**src/rtl/z80_seq_pkg.sv**
```systemverilog
// Shared types and constants for the Z80 opcode-fetch sequencer.
package z80_seq_pkg;

  typedef enum logic [2:0] {
    S_IDLE,
    S_T1,
    S_T2,
    S_TW,
    S_T3,
    S_T4
  } state_e;

  localparam logic [7:0] PFX_CB = 8'hCB;
  localparam logic [7:0] PFX_ED = 8'hED;
  localparam logic [7:0] PFX_DD = 8'hDD;
  localparam logic [7:0] PFX_FD = 8'hFD;

  localparam int TCNT_W = 8;

  typedef struct packed {
    logic m1_n;
    logic mreq_n;
    logic rd_n;
    logic rfsh_n;
  } strobes_t;

  // Bus strobe pattern driven while the M1 cycle sits in a given T-state.
  function automatic strobes_t strobes_for(state_e s);
    strobes_t st;
    st = '1;
    case (s)
      S_T1, S_T2, S_TW: begin
        st.m1_n   = 1'b0;
        st.mreq_n = 1'b0;
        st.rd_n   = 1'b0;
      end
      S_T3: begin
        st.mreq_n = 1'b0;
        st.rfsh_n = 1'b0;
      end
      S_T4: begin
        st.rfsh_n = 1'b0;
      end
      default: st = '1;
    endcase
    return st;
  endfunction

  function automatic logic is_prefix(logic [7:0] b);
    return (b == PFX_CB) || (b == PFX_ED) || (b == PFX_DD) || (b == PFX_FD);
  endfunction

endpackage

```
**src/rtl/z80_m1_cycle.sv**
```systemverilog
// One M1 machine cycle: T-state sequencing, wait handling, registered
// strobes and the opcode byte latch.
module z80_m1_cycle
  import z80_seq_pkg::*;
(
  input  logic       clk_i,
  input  logic       rst_ni,
  input  logic       go_i,
  input  logic       wait_ni,
  input  logic [7:0] data_i,
  output state_e     state_o,
  output strobes_t   strb_o,
  output logic [7:0] byte_o
);

  state_e     state_q, state_d;
  strobes_t   strb_q;
  logic [7:0] byte_q;

  // Next T-state: waits stretch T2 via TW, T4 either chains or goes idle.
  always_comb begin
    state_d = state_q;
    case (state_q)
      S_IDLE:     if (go_i) state_d = S_T1;
      S_T1:       state_d = S_T2;
      S_T2, S_TW: state_d = wait_ni ? S_T3 : S_TW;
      S_T3:       state_d = S_T4;
      S_T4:       state_d = go_i ? S_T1 : S_IDLE;
      default:    state_d = S_IDLE;
    endcase
  end

  // State, strobes registered from the next state, byte captured on the last wait-sampled cycle.
  always_ff @(posedge clk_i or negedge rst_ni) begin
    if (!rst_ni) begin
      state_q <= S_IDLE;
      strb_q  <= '1;
      byte_q  <= '0;
    end else begin
      state_q <= state_d;
      strb_q  <= strobes_for(state_d);
      if ((state_q == S_T2 || state_q == S_TW) && wait_ni) begin
        byte_q <= data_i;
      end
    end
  end

  assign state_o = state_q;
  assign strb_o  = strb_q;
  assign byte_o  = byte_q;

endmodule

```
**src/rtl/z80_m1_sequencer.sv**
```systemverilog
// Opcode fetch controller: chains M1 cycles across CB/ED/DD/FD prefixes
// and retires the collected opcode bytes with byte/M1/T-state counts.
module z80_m1_sequencer
  import z80_seq_pkg::*;
(
  input  logic        clk,
  input  logic        reset_n,
  input  logic        start,
  input  logic [15:0] ip,
  input  logic [15:0] ir,
  input  logic        wait_n,
  input  logic [7:0]  data_in,
  output logic [15:0] addr,
  output logic        m1_n,
  output logic        mreq_n,
  output logic        rd_n,
  output logic        rfsh_n,
  output logic        busy,
  output logic        r_inc,
  output logic        insn_valid,
  output logic [15:0] insn,
  output logic [1:0]  insn_len,
  output logic [2:0]  m1_count,
  output logic        indexed_cb,
  output logic [7:0]  tcycles
);

  state_e      cyc_state;
  strobes_t    cyc_strb;
  logic [7:0]  cur_byte;

  logic              pfx_q;
  logic [7:0]        buf0_q;
  logic [15:0]       insn_q;
  logic [1:0]        len_q;
  logic [2:0]        m1_count_q;
  logic              idx_q;
  logic [TCNT_W-1:0] tcycles_q;
  logic              insn_valid_q;

  logic accept, is_t4, chain, two_byte, idx_d, go;

  assign accept = (cyc_state == S_IDLE) && start;
  assign is_t4  = (cyc_state == S_T4);
  assign busy   = (cyc_state != S_IDLE);
  assign go     = accept || (is_t4 && chain);

  z80_m1_cycle u_cycle (
    .clk_i   (clk),
    .rst_ni  (reset_n),
    .go_i    (go),
    .wait_ni (wait_n),
    .data_i  (data_in),
    .state_o (cyc_state),
    .strb_o  (cyc_strb),
    .byte_o  (cur_byte)
  );

  // End-of-T4 decision on the latched byte given the currently held prefix.
  always_comb begin
    chain    = 1'b0;
    two_byte = 1'b0;
    idx_d    = 1'b0;
    if (!pfx_q) begin
      chain = is_prefix(cur_byte);
    end else if (buf0_q == PFX_CB || buf0_q == PFX_ED) begin
      two_byte = 1'b1;
    end else if (cur_byte == PFX_CB) begin
      two_byte = 1'b1;
      idx_d    = 1'b1;
    end else if (cur_byte == PFX_DD || cur_byte == PFX_FD || cur_byte == PFX_ED) begin
      chain = 1'b1;
    end else begin
      two_byte = 1'b1;
    end
  end

  // Fetch address during the read phase, refresh address during T3/T4.
  always_comb begin
    case (cyc_state)
      S_T1, S_T2, S_TW: addr = ip + {13'b0, m1_count_q};
      S_T3, S_T4:       addr = ir;
      default:          addr = 16'h0000;
    endcase
  end

  // Prefix buffer, counters and retirement registers.
  always_ff @(posedge clk or negedge reset_n) begin
    if (!reset_n) begin
      pfx_q        <= 1'b0;
      buf0_q       <= '0;
      insn_q       <= '0;
      len_q        <= '0;
      m1_count_q   <= '0;
      idx_q        <= 1'b0;
      tcycles_q    <= '0;
      insn_valid_q <= 1'b0;
    end else begin
      insn_valid_q <= is_t4 && !chain;
      if (accept) begin
        pfx_q      <= 1'b0;
        buf0_q     <= '0;
        insn_q     <= '0;
        len_q      <= '0;
        m1_count_q <= '0;
        idx_q      <= 1'b0;
        tcycles_q  <= '0;
      end else if (busy) begin
        if (tcycles_q != '1) tcycles_q <= tcycles_q + 1'b1;
        if (is_t4) begin
          m1_count_q <= m1_count_q + 3'd1;
          if (chain) begin
            buf0_q <= cur_byte;
            pfx_q  <= 1'b1;
          end else begin
            insn_q <= two_byte ? {cur_byte, buf0_q} : {8'h00, cur_byte};
            len_q  <= two_byte ? 2'd2 : 2'd1;
            idx_q  <= idx_d;
          end
        end
      end
    end
  end

  assign m1_n       = cyc_strb.m1_n;
  assign mreq_n     = cyc_strb.mreq_n;
  assign rd_n       = cyc_strb.rd_n;
  assign rfsh_n     = cyc_strb.rfsh_n;
  assign r_inc      = is_t4;
  assign insn_valid = insn_valid_q;
  assign insn       = insn_q;
  assign insn_len   = len_q;
  assign m1_count   = m1_count_q;
  assign indexed_cb = idx_q;
  assign tcycles    = tcycles_q;

endmodule

```
**config.mk**
```make
export PLATFORM = ihp-sg13g2
export DESIGN_NAME = z80_m1_sequencer
export DESIGN_NICKNAME = d
export VERILOG_FILES = /design/src/rtl/z80_seq_pkg.sv /design/src/rtl/z80_m1_cycle.sv /design/src/rtl/z80_m1_sequencer.sv
export SDC_FILE = /design/constraint.sdc
export NUM_CORES = 1
export LEC_CHECK = 0
export ABC_CLOCK_PERIOD_IN_PS = 1500
export BUFFER_PORTS_ARGS = -buffer_cell sg13g2_buf_2
export CAP_MARGIN = 40
export CORE_MARGIN = 18
export CORE_UTILIZATION = 46
export CTS_BUF_LIST = sg13g2_buf_16
export CTS_CLUSTER_SIZE = 8
export DETAILED_ROUTE_END_ITERATION = 16
export PLACE_DENSITY = 0.85
export SKIP_CTS_REPAIR_TIMING = 1
export SYNTH_ARGS = -nofsm -noshare
export SYNTH_HDL_FRONTEND = slang
export SYNTH_SLANG_ARGS = --single-unit
```
**constraint.sdc**
```tcl
create_clock -name clk -period 1.5 [get_ports clk]
set_input_delay 0.15 -clock clk [delete_from_list [all_inputs] [get_ports clk]]
set_output_delay 0.15 -clock clk [all_outputs]
set_load 0.005 [all_outputs]
```
==> results of run 1 <==
[per-stage QoR]
step | setup TNS, ns | worst slack, ns | hold slack [ns]
after floorplan | 0 | 0.328 | 0.232
after global placement | 0 | 0.160 | 0.286
after detailed placement | 0 | 0.0970 | 0.288
after CTS | 0 | 0.0350 | 0.154
after global routing | -0.0259 | -0.0165 | 0.154
final | 0 | 0.0844 | 0.159
[synth_stat cells]
cell type,instances
inv_1,32
nor3_1,12
a21o_1,9
nand2_1,32
a21oi_1,10
or3_1,2
nor2_1,15
and3_1,7
nand3b_1,3
buf_8,1
xor2_1,4
or2_1,3
and2_1,11
dfrbpq_1,54
nand3_1,14
nand2b_1,6
and4_1,2
a21oi_2,1
mux2_1,16
buf_2,4
buf_4,2
nand4_1,4
nor2b_1,5
buf_1,11
o21ai_1,40
nor4_1,5
xnor2_1,19
a22oi_1,8
a221oi_1,2
[power breakdown]
part / switching (W) / internal, W / total [W]
clock network: 0.000383 / 0.000875 / 0.00126
logic: 0.000733 / 0.000707 / 0.00144
registers: 0.000196 / 0.00245 / 0.00265
[flip-flops by register name, summed over array words and instances, names as in the netlist, 2 cells and up]
name and cells:
u_cycle.state_o 3, insn_len 2, u_cycle.strb_o 3, tcycles 8
insn 16, buf0_q 8, m1_count 3, u_cycle.byte_o 8
[worst paths after layout]
path,start,endpoint,slack [ns],cells after the start
worst max-delay path,u_cycle.byte_o[3],buf0_q[2],0.08,6
worst min-delay path,data_in[2],u_cycle.byte_o[2],0.16,3
worst max register to register,u_cycle.byte_o[3],buf0_q[2],0.08,6
worst min register to register,insn[13],insn[13],0.29,2
max in group asynchronous,reset_n,tcycles[4],0.77,3
min in group asynchronous,reset_n,insn[8],0.20,1
[placed cells by master, fill, tap and decap left out, drive strengths merged]
master / instances
nor3: 12
nand3b: 3
mux2: 16
and4: 2
a21oi: 11
or3: 2
nand4: 4
inv: 34
xnor2: 19
dfrbpq: 54
nor4: 5
nor2b: 5
or2: 3
buf: 140
nor2: 15
a22oi: 8
and3: 7
and2: 11
o21ai: 40
nand2b: 6
nand3: 14
a21o: 9
nand2: 32
a221oi: 2
xor2: 4
[worst min-delay path, delay by kind of cell]
| family | cells | cell delay [ns] |
|---|---|---|
| buf+inv | 1 | 0.06 |
| simple gates | 1 | 0.04 |
| compound gates | 1 | 0.04 |
[final cells by class]
cell class                 count  area (um2)  area share [%]
clock inverter                 2        10.9           0.160
clock buffer                   9         408            6.01
inverter                      32         174            2.56
multi-input combinational    230        2410            35.4
sequential                    54        2650            39.0
timing repair buffer         131        1150            16.9
[logic make-up (layout without fill, tap and decap cells)]
kind of cell	after synthesis	in the layout	synth area share [%]
AO/OA/AOI/OAI	70	70	12.9
XOR/XNOR	23	23	6.19
buffers and inverters	50	174	6.36
flip-flops	54	54	49.0
multiplexers	16	16	5.38
AND/OR/NAND/NOR	121	121	20.1
[per-layer routing]
| layer | track usage [%] | part of all wire, % |
|---|---|---|
| Metal5 | 0 | 0 |
| Metal4 | 0 | 1.8 |
| Metal3 | 11.9 | 46 |
| Metal2 | 18.6 | 52 |
==> results.py, run 1 <==
metrics = {
    "outcome": {
        "status": "complete, no violations",
    },
    "power": {
        "p_per_area_mw_per_mm2": 787,
        "p_leak_nw": 329,
        "finalPower_w": 0.00535,
        "ir_drop_mv": 15.1,
    },
    "yosys": {
        "synthTopCellsByArea": "dfrbpq_1, o21ai_1, mux2_1, xnor2_1, nand2_1",
        "ys_ff_latch": 54,
        "ys_warn_count": 1,
        "synth_largest_area_cell": "dfrbpq_1",
        "syn_nets": 378,
        "synth_cells": 334,
        "yosysUniqueCellTypes": 29,
        "synth_seq_area_share_pct": 49.0,
        "synth_area_mm2": 0.00539,
        "syn_avg_cell_area_um2": 16.2,
        "synth_top_area_share_pct": 49.0,
    },
    "critical_path": {
        "critPathArrivalTime_ns": 1.46,
        "crit_family": "compound AO/OA/AOI/OAI gates",
        "slowest_stage": "and4_1",
        "cp-start-kind": "flip-flop",
        "path_cells": "and4_1 -> nand3b_1 -> a21o_1 -> a21oi_2 -> buf_1 -> mux2_1",
        "end_kind": "flip-flop",
        "critPathMaxFanout": 7,
        "slowest_delay_ns": 0.23,
        "path_buf_inv": 1,
        "required_ns": 1.55,
        "critPathKind": "reg -> reg",
    },
    "placement": {
        "portBuffers": 96,
        "dpl.hpwl_mm": 9.42,
        "dp_cells": 444,
        "dpl_cell_area_mm2": 0.00635,
        "routabilityCongestion": 0.587,
    },
    "cells_and_area": {
        "fin_area_mm2": 0.00679,
        "fin_cells": 458,
        "antennaDiodeCount": 0,
        "drive_gt1_share_pct": 24.0,
        "final_util_pct": 59.4,
        "fillerInstances": 629,
        "layout-area-overhead-vs-synth_pct": 26.0,
        "final_nets": 502,
    },
    "clocking": {
        "clk_latency_ns": 0.16,
        "cts_tree": "built",
        "clock_sinks": 54,
        "clk_pin_slew_ns": 0.02,
        "htree_levels": 3,
        "cts_buffers": 9,
        "cts_buffer_depth": 2,
        "clock_tree.root_cell": "buf_16",
    },
    "sta": {
        "period_needed_ns": 1.42,
        "setup_viol": 0,
        "drv_fanout": 0,
        "clock_skew_ns": 0.00441,
        "hold_violations": 0,
        "fmax_ghz": 0.706,
        "slew_viol_final": 0,
        "maxSlewHeadroom_pct": 84.9,
        "fin_crit_sh_pct": 94.4,
        "tightest_slew_ns": 0.378,
    },
    "detailed_routing": {
        "drt-metal2-wl_mm": 5.99,
        "wl_metal4_um": 203,
        "via_per_inst": 5.87,
        "wire_per_inst_um": 25.0,
        "first_pass_iters": 4,
        "drcViolationCount": 0,
        "antenna_left": 0,
        "vias": 2687,
        "wl_metal3_mm": 5.24,
        "first_iter_violations": 105,
        "totalWireLength_mm": 11.4,
    },
    "global_routing": {
        "grt_pass1_vias": 2628,
        "overflow": 0,
        "grtUsageTotal_pct": 7.41,
        "antenna_found_initial": 0,
        "grt_max_degree": 9,
        "grt_pass1_wl_mm": 17.4,
    },
    "die": {
        "die_w_um": 144,
        "io_pins": 97,
        "dieArea_mm2": 0.0208,
        "rows": 28,
        "nWellTaps": 0,
        "core_area_mm2": 0.0114,
        "die_h_um": 144,
        "start_util_pct": 47.2,
    },
    "job": {
        "cap_violations": 0,
    },
    "hold_path": {
        "holdCritPathClass": "in -> reg",
    },
}
No activity file was read; power rests on OpenSTA's default activity.
==> run 2: changes to the inputs <==
--- a/config.mk
+++ b/config.mk
@@ -9,11 +9,11 @@
 export BUFFER_PORTS_ARGS = -buffer_cell sg13g2_buf_2
 export CAP_MARGIN = 40
 export CORE_MARGIN = 18
-export CORE_UTILIZATION = 46
-export CTS_BUF_LIST = sg13g2_buf_16
+export CORE_UTILIZATION = 54
+export CTS_BUF_LIST = sg13g2_buf_8
 export CTS_CLUSTER_SIZE = 8
 export DETAILED_ROUTE_END_ITERATION = 16
-export PLACE_DENSITY = 0.85
+export PLACE_DENSITY = 0.95
 export SKIP_CTS_REPAIR_TIMING = 1
 export SYNTH_ARGS = -nofsm -noshare
 export SYNTH_HDL_FRONTEND = slang
==> run 2 against run 1 <==
  * Non-clock buffer count grew 4
  * Clock skew decreased by 0.0012 ns
  * Sequential share of layout area is 1.0 points higher
  * First-iteration DRC count rose by 67%
  * Largest power group unchanged
  * Hold slack worse by 0.021 ns
  * Critical path type is now reg -> out
  * Largest cell class unchanged
  * Flip-flop and latch count stayed put
  * Global-route usage up 1.2 points
==> results.py, run 2 (same netlist as run 1, synthesis figures left out) <==
metrics = {
    "detailed_routing": {
        "via_per_inst": 5.94,
        "drcViolationCount": 0,
        "first_iter_violations": 175,
        "wire_per_inst_um": 25.6,
        "vias": 2743,
        "first_pass_iters": 4,
        "totalWireLength_mm": 11.8,
        "antenna_left": 0,
    },
    "critical_path": {
        "end_kind": "output pin",
        "slowest_delay_ns": 0.25,
        "required_ns": 1.35,
        "path_cells": "a22oi_1 -> and3_2 -> buf_4 -> nor4_1 -> xnor2_1 -> o21ai_1 -> buf_2",
        "critPathMaxFanout": 8,
        "critPathKind": "reg -> out",
        "cp-start-kind": "flip-flop",
        "slowest_stage": "dfrbpq_1",
        "critPathArrivalTime_ns": 1.27,
    },
    "sta": {
        "hold_violations": 0,
        "fin_crit_sh_pct": 94.5,
        "maxSlewHeadroom_pct": 89.1,
        "drv_fanout": 0,
        "tightest_slew_ns": 0.273,
        "setup_viol": 0,
        "fmax_ghz": 0.706,
        "period_needed_ns": 1.42,
        "clock_skew_ns": 0.00323,
        "slew_viol_final": 0,
    },
    "power": {
        "p_leak_nw": 238,
        "p_per_area_mw_per_mm2": 735,
        "ir_drop_mv": 8.16,
        "pwr-share-clk_pct": 15.8,
        "power_frac_comb_pct": 30.1,
        "power_frac_seq_pct": 54.1,
        "power_switching_share_pct": 26.2,
        "intPower_w": 0.00359,
        "p_switching_w": 0.00128,
    },
    "job": {
        "cap_violations": 0,
    },
    "global_routing": {
        "grtUsageTotal_pct": 8.64,
        "grt_pass1_wl_mm": 17.6,
        "grt_max_degree": 9,
        "overflow": 0,
        "antenna_found_initial": 0,
        "grt_pass1_vias": 2709,
    },
    "placement": {
        "dpl_cell_area_mm2": 0.00635,
        "routabilityCongestion": 0.515,
        "portBuffers": 96,
        "dpl.hpwl_mm": 9.59,
    },
    "cells_and_area": {
        "drive_gt1_share_pct": 24.5,
        "mostFrequentLayoutCell": "buf_2",
        "final_nets": 506,
        "mostFrequentLayoutCells": "buf_2, dfrbpq_1, o21ai_1, buf_1, inv_1",
        "layout-area-overhead-vs-synth_pct": 22.9,
        "largest_register_ff_count": 16,
        "antennaDiodeCount": 0,
        "fin_area_mm2": 0.00663,
        "fillerInstances": 465,
        "final_util_pct": 67.9,
    },
    "clocking": {
        "clock_sinks": 54,
        "clk_latency_ns": 0.18,
        "htree_levels": 3,
        "cts_buffers": 9,
        "cts_buffer_depth": 2,
        "clk_pin_slew_ns": 0.03,
        "cts_tree": "built",
        "clock_tree.root_cell": "buf_8",
    },
    "die": {
        "dieArea_mm2": 0.0185,
        "rows": 26,
        "io_pins": 97,
        "die_w_um": 136,
        "start_util_pct": 55.2,
        "die_h_um": 136,
        "core_area_mm2": 0.00977,
        "nWellTaps": 0,
    },
    "outcome": {
        "status": "complete, no violations",
    },
    "hold_path": {
        "holdCritPathClass": "in -> reg",
    },
}
## run 2: cell count changes in the layout (fill, tap and decap cells not counted), moves of 2 or more
cell    before  now
buf_16       9    0
buf_8        1    9
buf_1       33   36
buf_2       96   98
## run 2: area by class of cell
type | count | area, um2 | area share [%]
clock buffer | 9 | 212 | 3.20
clock inverter | 2 | 10.9 | 0.164
inverter | 32 | 174 | 2.63
multi-input combinational | 230 | 2420 | 36.5
sequential | 54 | 2650 | 40.0
timing repair buffer | 135 | 1160 | 17.6
## run 2: critical path, delay by kind of cell, from the launching register on
kind,cells,cell delay [ns]
compound gates,2,0.18
simple gates,2,0.33
xor+xnor,1,0.13
flops,1,0.25
buf+inv,2,0.21
## run 2: path summary, 6_finish.rpt
path                                        start  depth (start not counted)  slack, ns                 end
worst min register to register            insn[9]                          2       0.30             insn[9]
min in group asynchronous                 reset_n                          1       0.19         insn_len[0]
max in group asynchronous                 reset_n                          3       0.85  u_cycle.state_o[1]
worst min-delay path                   data_in[2]                          3       0.14   u_cycle.byte_o[2]
worst max register to register  u_cycle.byte_o[0]                          6       0.09           buf0_q[4]
worst max-delay path                  m1_count[2]                          7       0.08            addr[10]
## run 2: stage by stage
stage | hold slack, ns | power (W) | std cells | worst slack [ns] | TNS [ns]
after floorplan | 0.232 | 0.00343 | 334 | 0.328 | 0
after global placement | 0.287 | 0.00402 | 446 | 0.193 | 0
after detailed placement | 0.292 | 0.00410 | 446 | 0.134 | 0
after CTS | 0.129 | 0.00487 | 457 | 0.00618 | 0
after global routing | 0.121 | 0.00510 | 462 | -0.00212 | -0.00212
final | 0.138 | 0.00487 | 462 | 0.0828 | 0
## run 2: layer usage
| layer | global-route usage [%] | vias up | wire (um) |
|---|---|---|---|
| Metal1 | - | 1427 | - |
| Metal2 | 22.8 | 1240 | 6310 |
| Metal3 | 12.9 | 74 | 5210 |
| Metal4 | 0.0515 | 2 | 320 |
| Metal5 | 0 | - | 5 |
## run 2: power by group through the flow
stage               clock [W]  combinational (W)  sequential, W
CTS                  0.000781            0.00146        0.00263
global route         0.000834            0.00160        0.00267
detailed placement          0            0.00145        0.00265
finish               0.000771            0.00147        0.00264
global placement            0            0.00139        0.00263
floorplan                   0           0.000812        0.00261
==> run 3: changes to the inputs <==
--- a/config.mk
+++ b/config.mk
@@ -5,7 +5,7 @@
 export SDC_FILE = /design/constraint.sdc
 export NUM_CORES = 1
 export LEC_CHECK = 0
-export ABC_CLOCK_PERIOD_IN_PS = 1500
+export ABC_CLOCK_PERIOD_IN_PS = 1370
 export BUFFER_PORTS_ARGS = -buffer_cell sg13g2_buf_2
 export CAP_MARGIN = 40
 export CORE_MARGIN = 18
==> constraint.sdc (replaced) <==
create_clock -name clk -period 1.37 [get_ports clk]
set_input_delay 0.137 -clock clk [delete_from_list [all_inputs] [get_ports clk]]
set_output_delay 0.137 -clock clk [all_outputs]
set_load 0.005 [all_outputs]
==> run 3 against run 2 <==
  * Sequential share of layout area decreased by 1.3 points
  * Cell count increased by 3.2%
  * Clock power increased by 9.9%
  * Critical path depth unchanged
  * Design area increased by 3.7%
  * Critical endpoint is now addr[14]
  * Clock skew about the same
  * Non-clock buffer count increased by 15
  * Count of clock-buffer cells in the layout unchanged
  * Hold slack got worse by 0.0092 ns
  * Die area unchanged
  * Via count increased by 8.8%
==> results.py, run 3 (same netlist as run 1, synthesis figures left out) <==
metrics = {
    "outcome": {
        "status": "complete, no violations",
    },
    "critical_path": {
        "required_ns": 1.23,
        "cp-start-kind": "flip-flop",
        "startpoint": "m1_count[2]",
        "reg2reg_depth": 6,
        "rr_startpoint": "u_cycle.byte_o[7]",
        "end_kind": "output pin",
        "critPathArrivalTime_ns": 1.22,
        "critPathMaxFanout": 6,
        "critPathKind": "reg -> out",
    },
    "placement": {
        "preCtsSetupSlack_ns": -0.0244,
        "dpl.hpwl_mm": 9.87,
        "routabilityCongestion": 0.520,
        "portBuffers": 96,
    },
    "clocking": {
        "clock_sinks": 54,
        "cts_buffers": 9,
        "clk_latency_ns": 0.17,
        "clk_pin_slew_ns": 0.03,
        "htree_levels": 3,
        "cts_buffer_depth": 2,
        "cts_tree": "built",
        "clock_tree.root_cell": "buf_8",
    },
    "cells_and_area": {
        "drive_gt1_share_pct": 28.9,
        "final_nets": 521,
        "area.sequential_mm2": 0.00265,
        "fillerInstances": 450,
        "multi_input_area_mm2": 0.00250,
        "antennaDiodeCount": 0,
        "final_util_pct": 70.4,
        "largest_register_ff_count": 16,
        "mostFrequentLayoutCells": "buf_2, dfrbpq_1, o21ai_1, buf_1, inv_1",
        "layout-area-overhead-vs-synth_pct": 27.4,
        "mostFrequentLayoutCell": "buf_2",
    },
    "global_routing": {
        "overflow": 0,
        "grt_pass1_wl_mm": 18.4,
        "grt_max_degree": 9,
        "grt_pass1_vias": 2755,
        "grtUsageTotal_pct": 8.94,
        "antenna_found_initial": 0,
    },
    "detailed_routing": {
        "wl_metal4_um": 565,
        "wire_per_inst_um": 26.7,
        "drt-metal2-wl_mm": 6.63,
        "vias": 2984,
        "via_per_inst": 6.26,
        "totalWireLength_mm": 12.7,
        "first_pass_iters": 4,
        "first_iter_violations": 220,
        "wl_metal3_mm": 5.53,
        "drcViolationCount": 0,
        "antenna_left": 0,
    },
    "die": {
        "dieArea_mm2": 0.0185,
        "start_util_pct": 55.2,
        "rows": 26,
        "core_area_mm2": 0.00977,
        "io_pins": 97,
        "die_w_um": 136,
        "nWellTaps": 0,
        "die_h_um": 136,
    },
    "power": {
        "ir_drop_mv": 8.99,
        "p_leak_nw": 225,
        "p_per_area_mw_per_mm2": 803,
        "finalPower_w": 0.00552,
    },
    "sta": {
        "setup_viol": 0,
        "tns_ns": 0,
        "clock_skew_ns": 0.00329,
        "fmax_ghz": 0.735,
        "fin_crit_sh_pct": 99.3,
        "drv_fanout": 0,
        "hold_violations": 0,
        "tightest_slew_ns": 0.272,
        "period_needed_ns": 1.36,
        "layout_setup_ws_ns": 0.0101,
        "slew_viol_final": 0,
        "maxSlewHeadroom_pct": 89.2,
    },
    "hold_path": {
        "worstHoldStart": "data_in[2]",
        "holdCritPathClass": "in -> reg",
        "holdPathStages": 3,
    },
    "job": {
        "cap_violations": 0,
    },
}
## run 3: worst paths after layout
check                                    end  slack, ns
hold / removal             u_cycle.byte_o[2]       0.13
hold reg to reg                  insn_len[1]       0.30
setup reg to reg                   buf0_q[5]       0.01
min in group asynchronous           insn[14]       0.22
max in group asynchronous         tcycles[5]       0.76
setup / recovery                    addr[14]       0.01
## run 3: metrics by stage
stage                     std cells  cell area [um2]  hold slack (ns)
final                           477             6870            0.129
after global routing            477             6870            0.111
after CTS                       458             6590            0.119
after detailed placement        447             6370            0.289
after global placement          447             6370            0.291
after floorplan                 334             5390            0.219
## run 3: area by class of cell
cell class	instances	share of cell area [%]
clock inverter	2	0.158
sequential	54	38.6
multi-input combinational	230	36.3
clock buffer	9	3.09
timing repair buffer	150	19.3
inverter	32	2.53
## run 3: critical path: stages (launching register included)
cell	delay [ns]
dfrbpq_2	0.22
or2_1	0.12
nand4_1	0.13
buf_4	0.12
nor4_2	0.16
xnor2_1	0.10
o21ai_1	0.10
buf_2	0.10
## run 3: metal layers
layer | track usage (%) | share of wire [%] | vias up
Metal3 | 13.3 | 43 | 117
Metal2 | 23.7 | 52 | 1403
Metal4 | 0 | 4.4 | 0
Metal1 | - | - | 1464
Metal5 | 0 | 0 | -
## run 3: where the power goes
group	switching (W)	total [W]	internal, W
Combinational	0.000903	0.00177	0.000869
Clock	0.000359	0.000847	0.000488
Sequential	0.000207	0.00290	0.00269
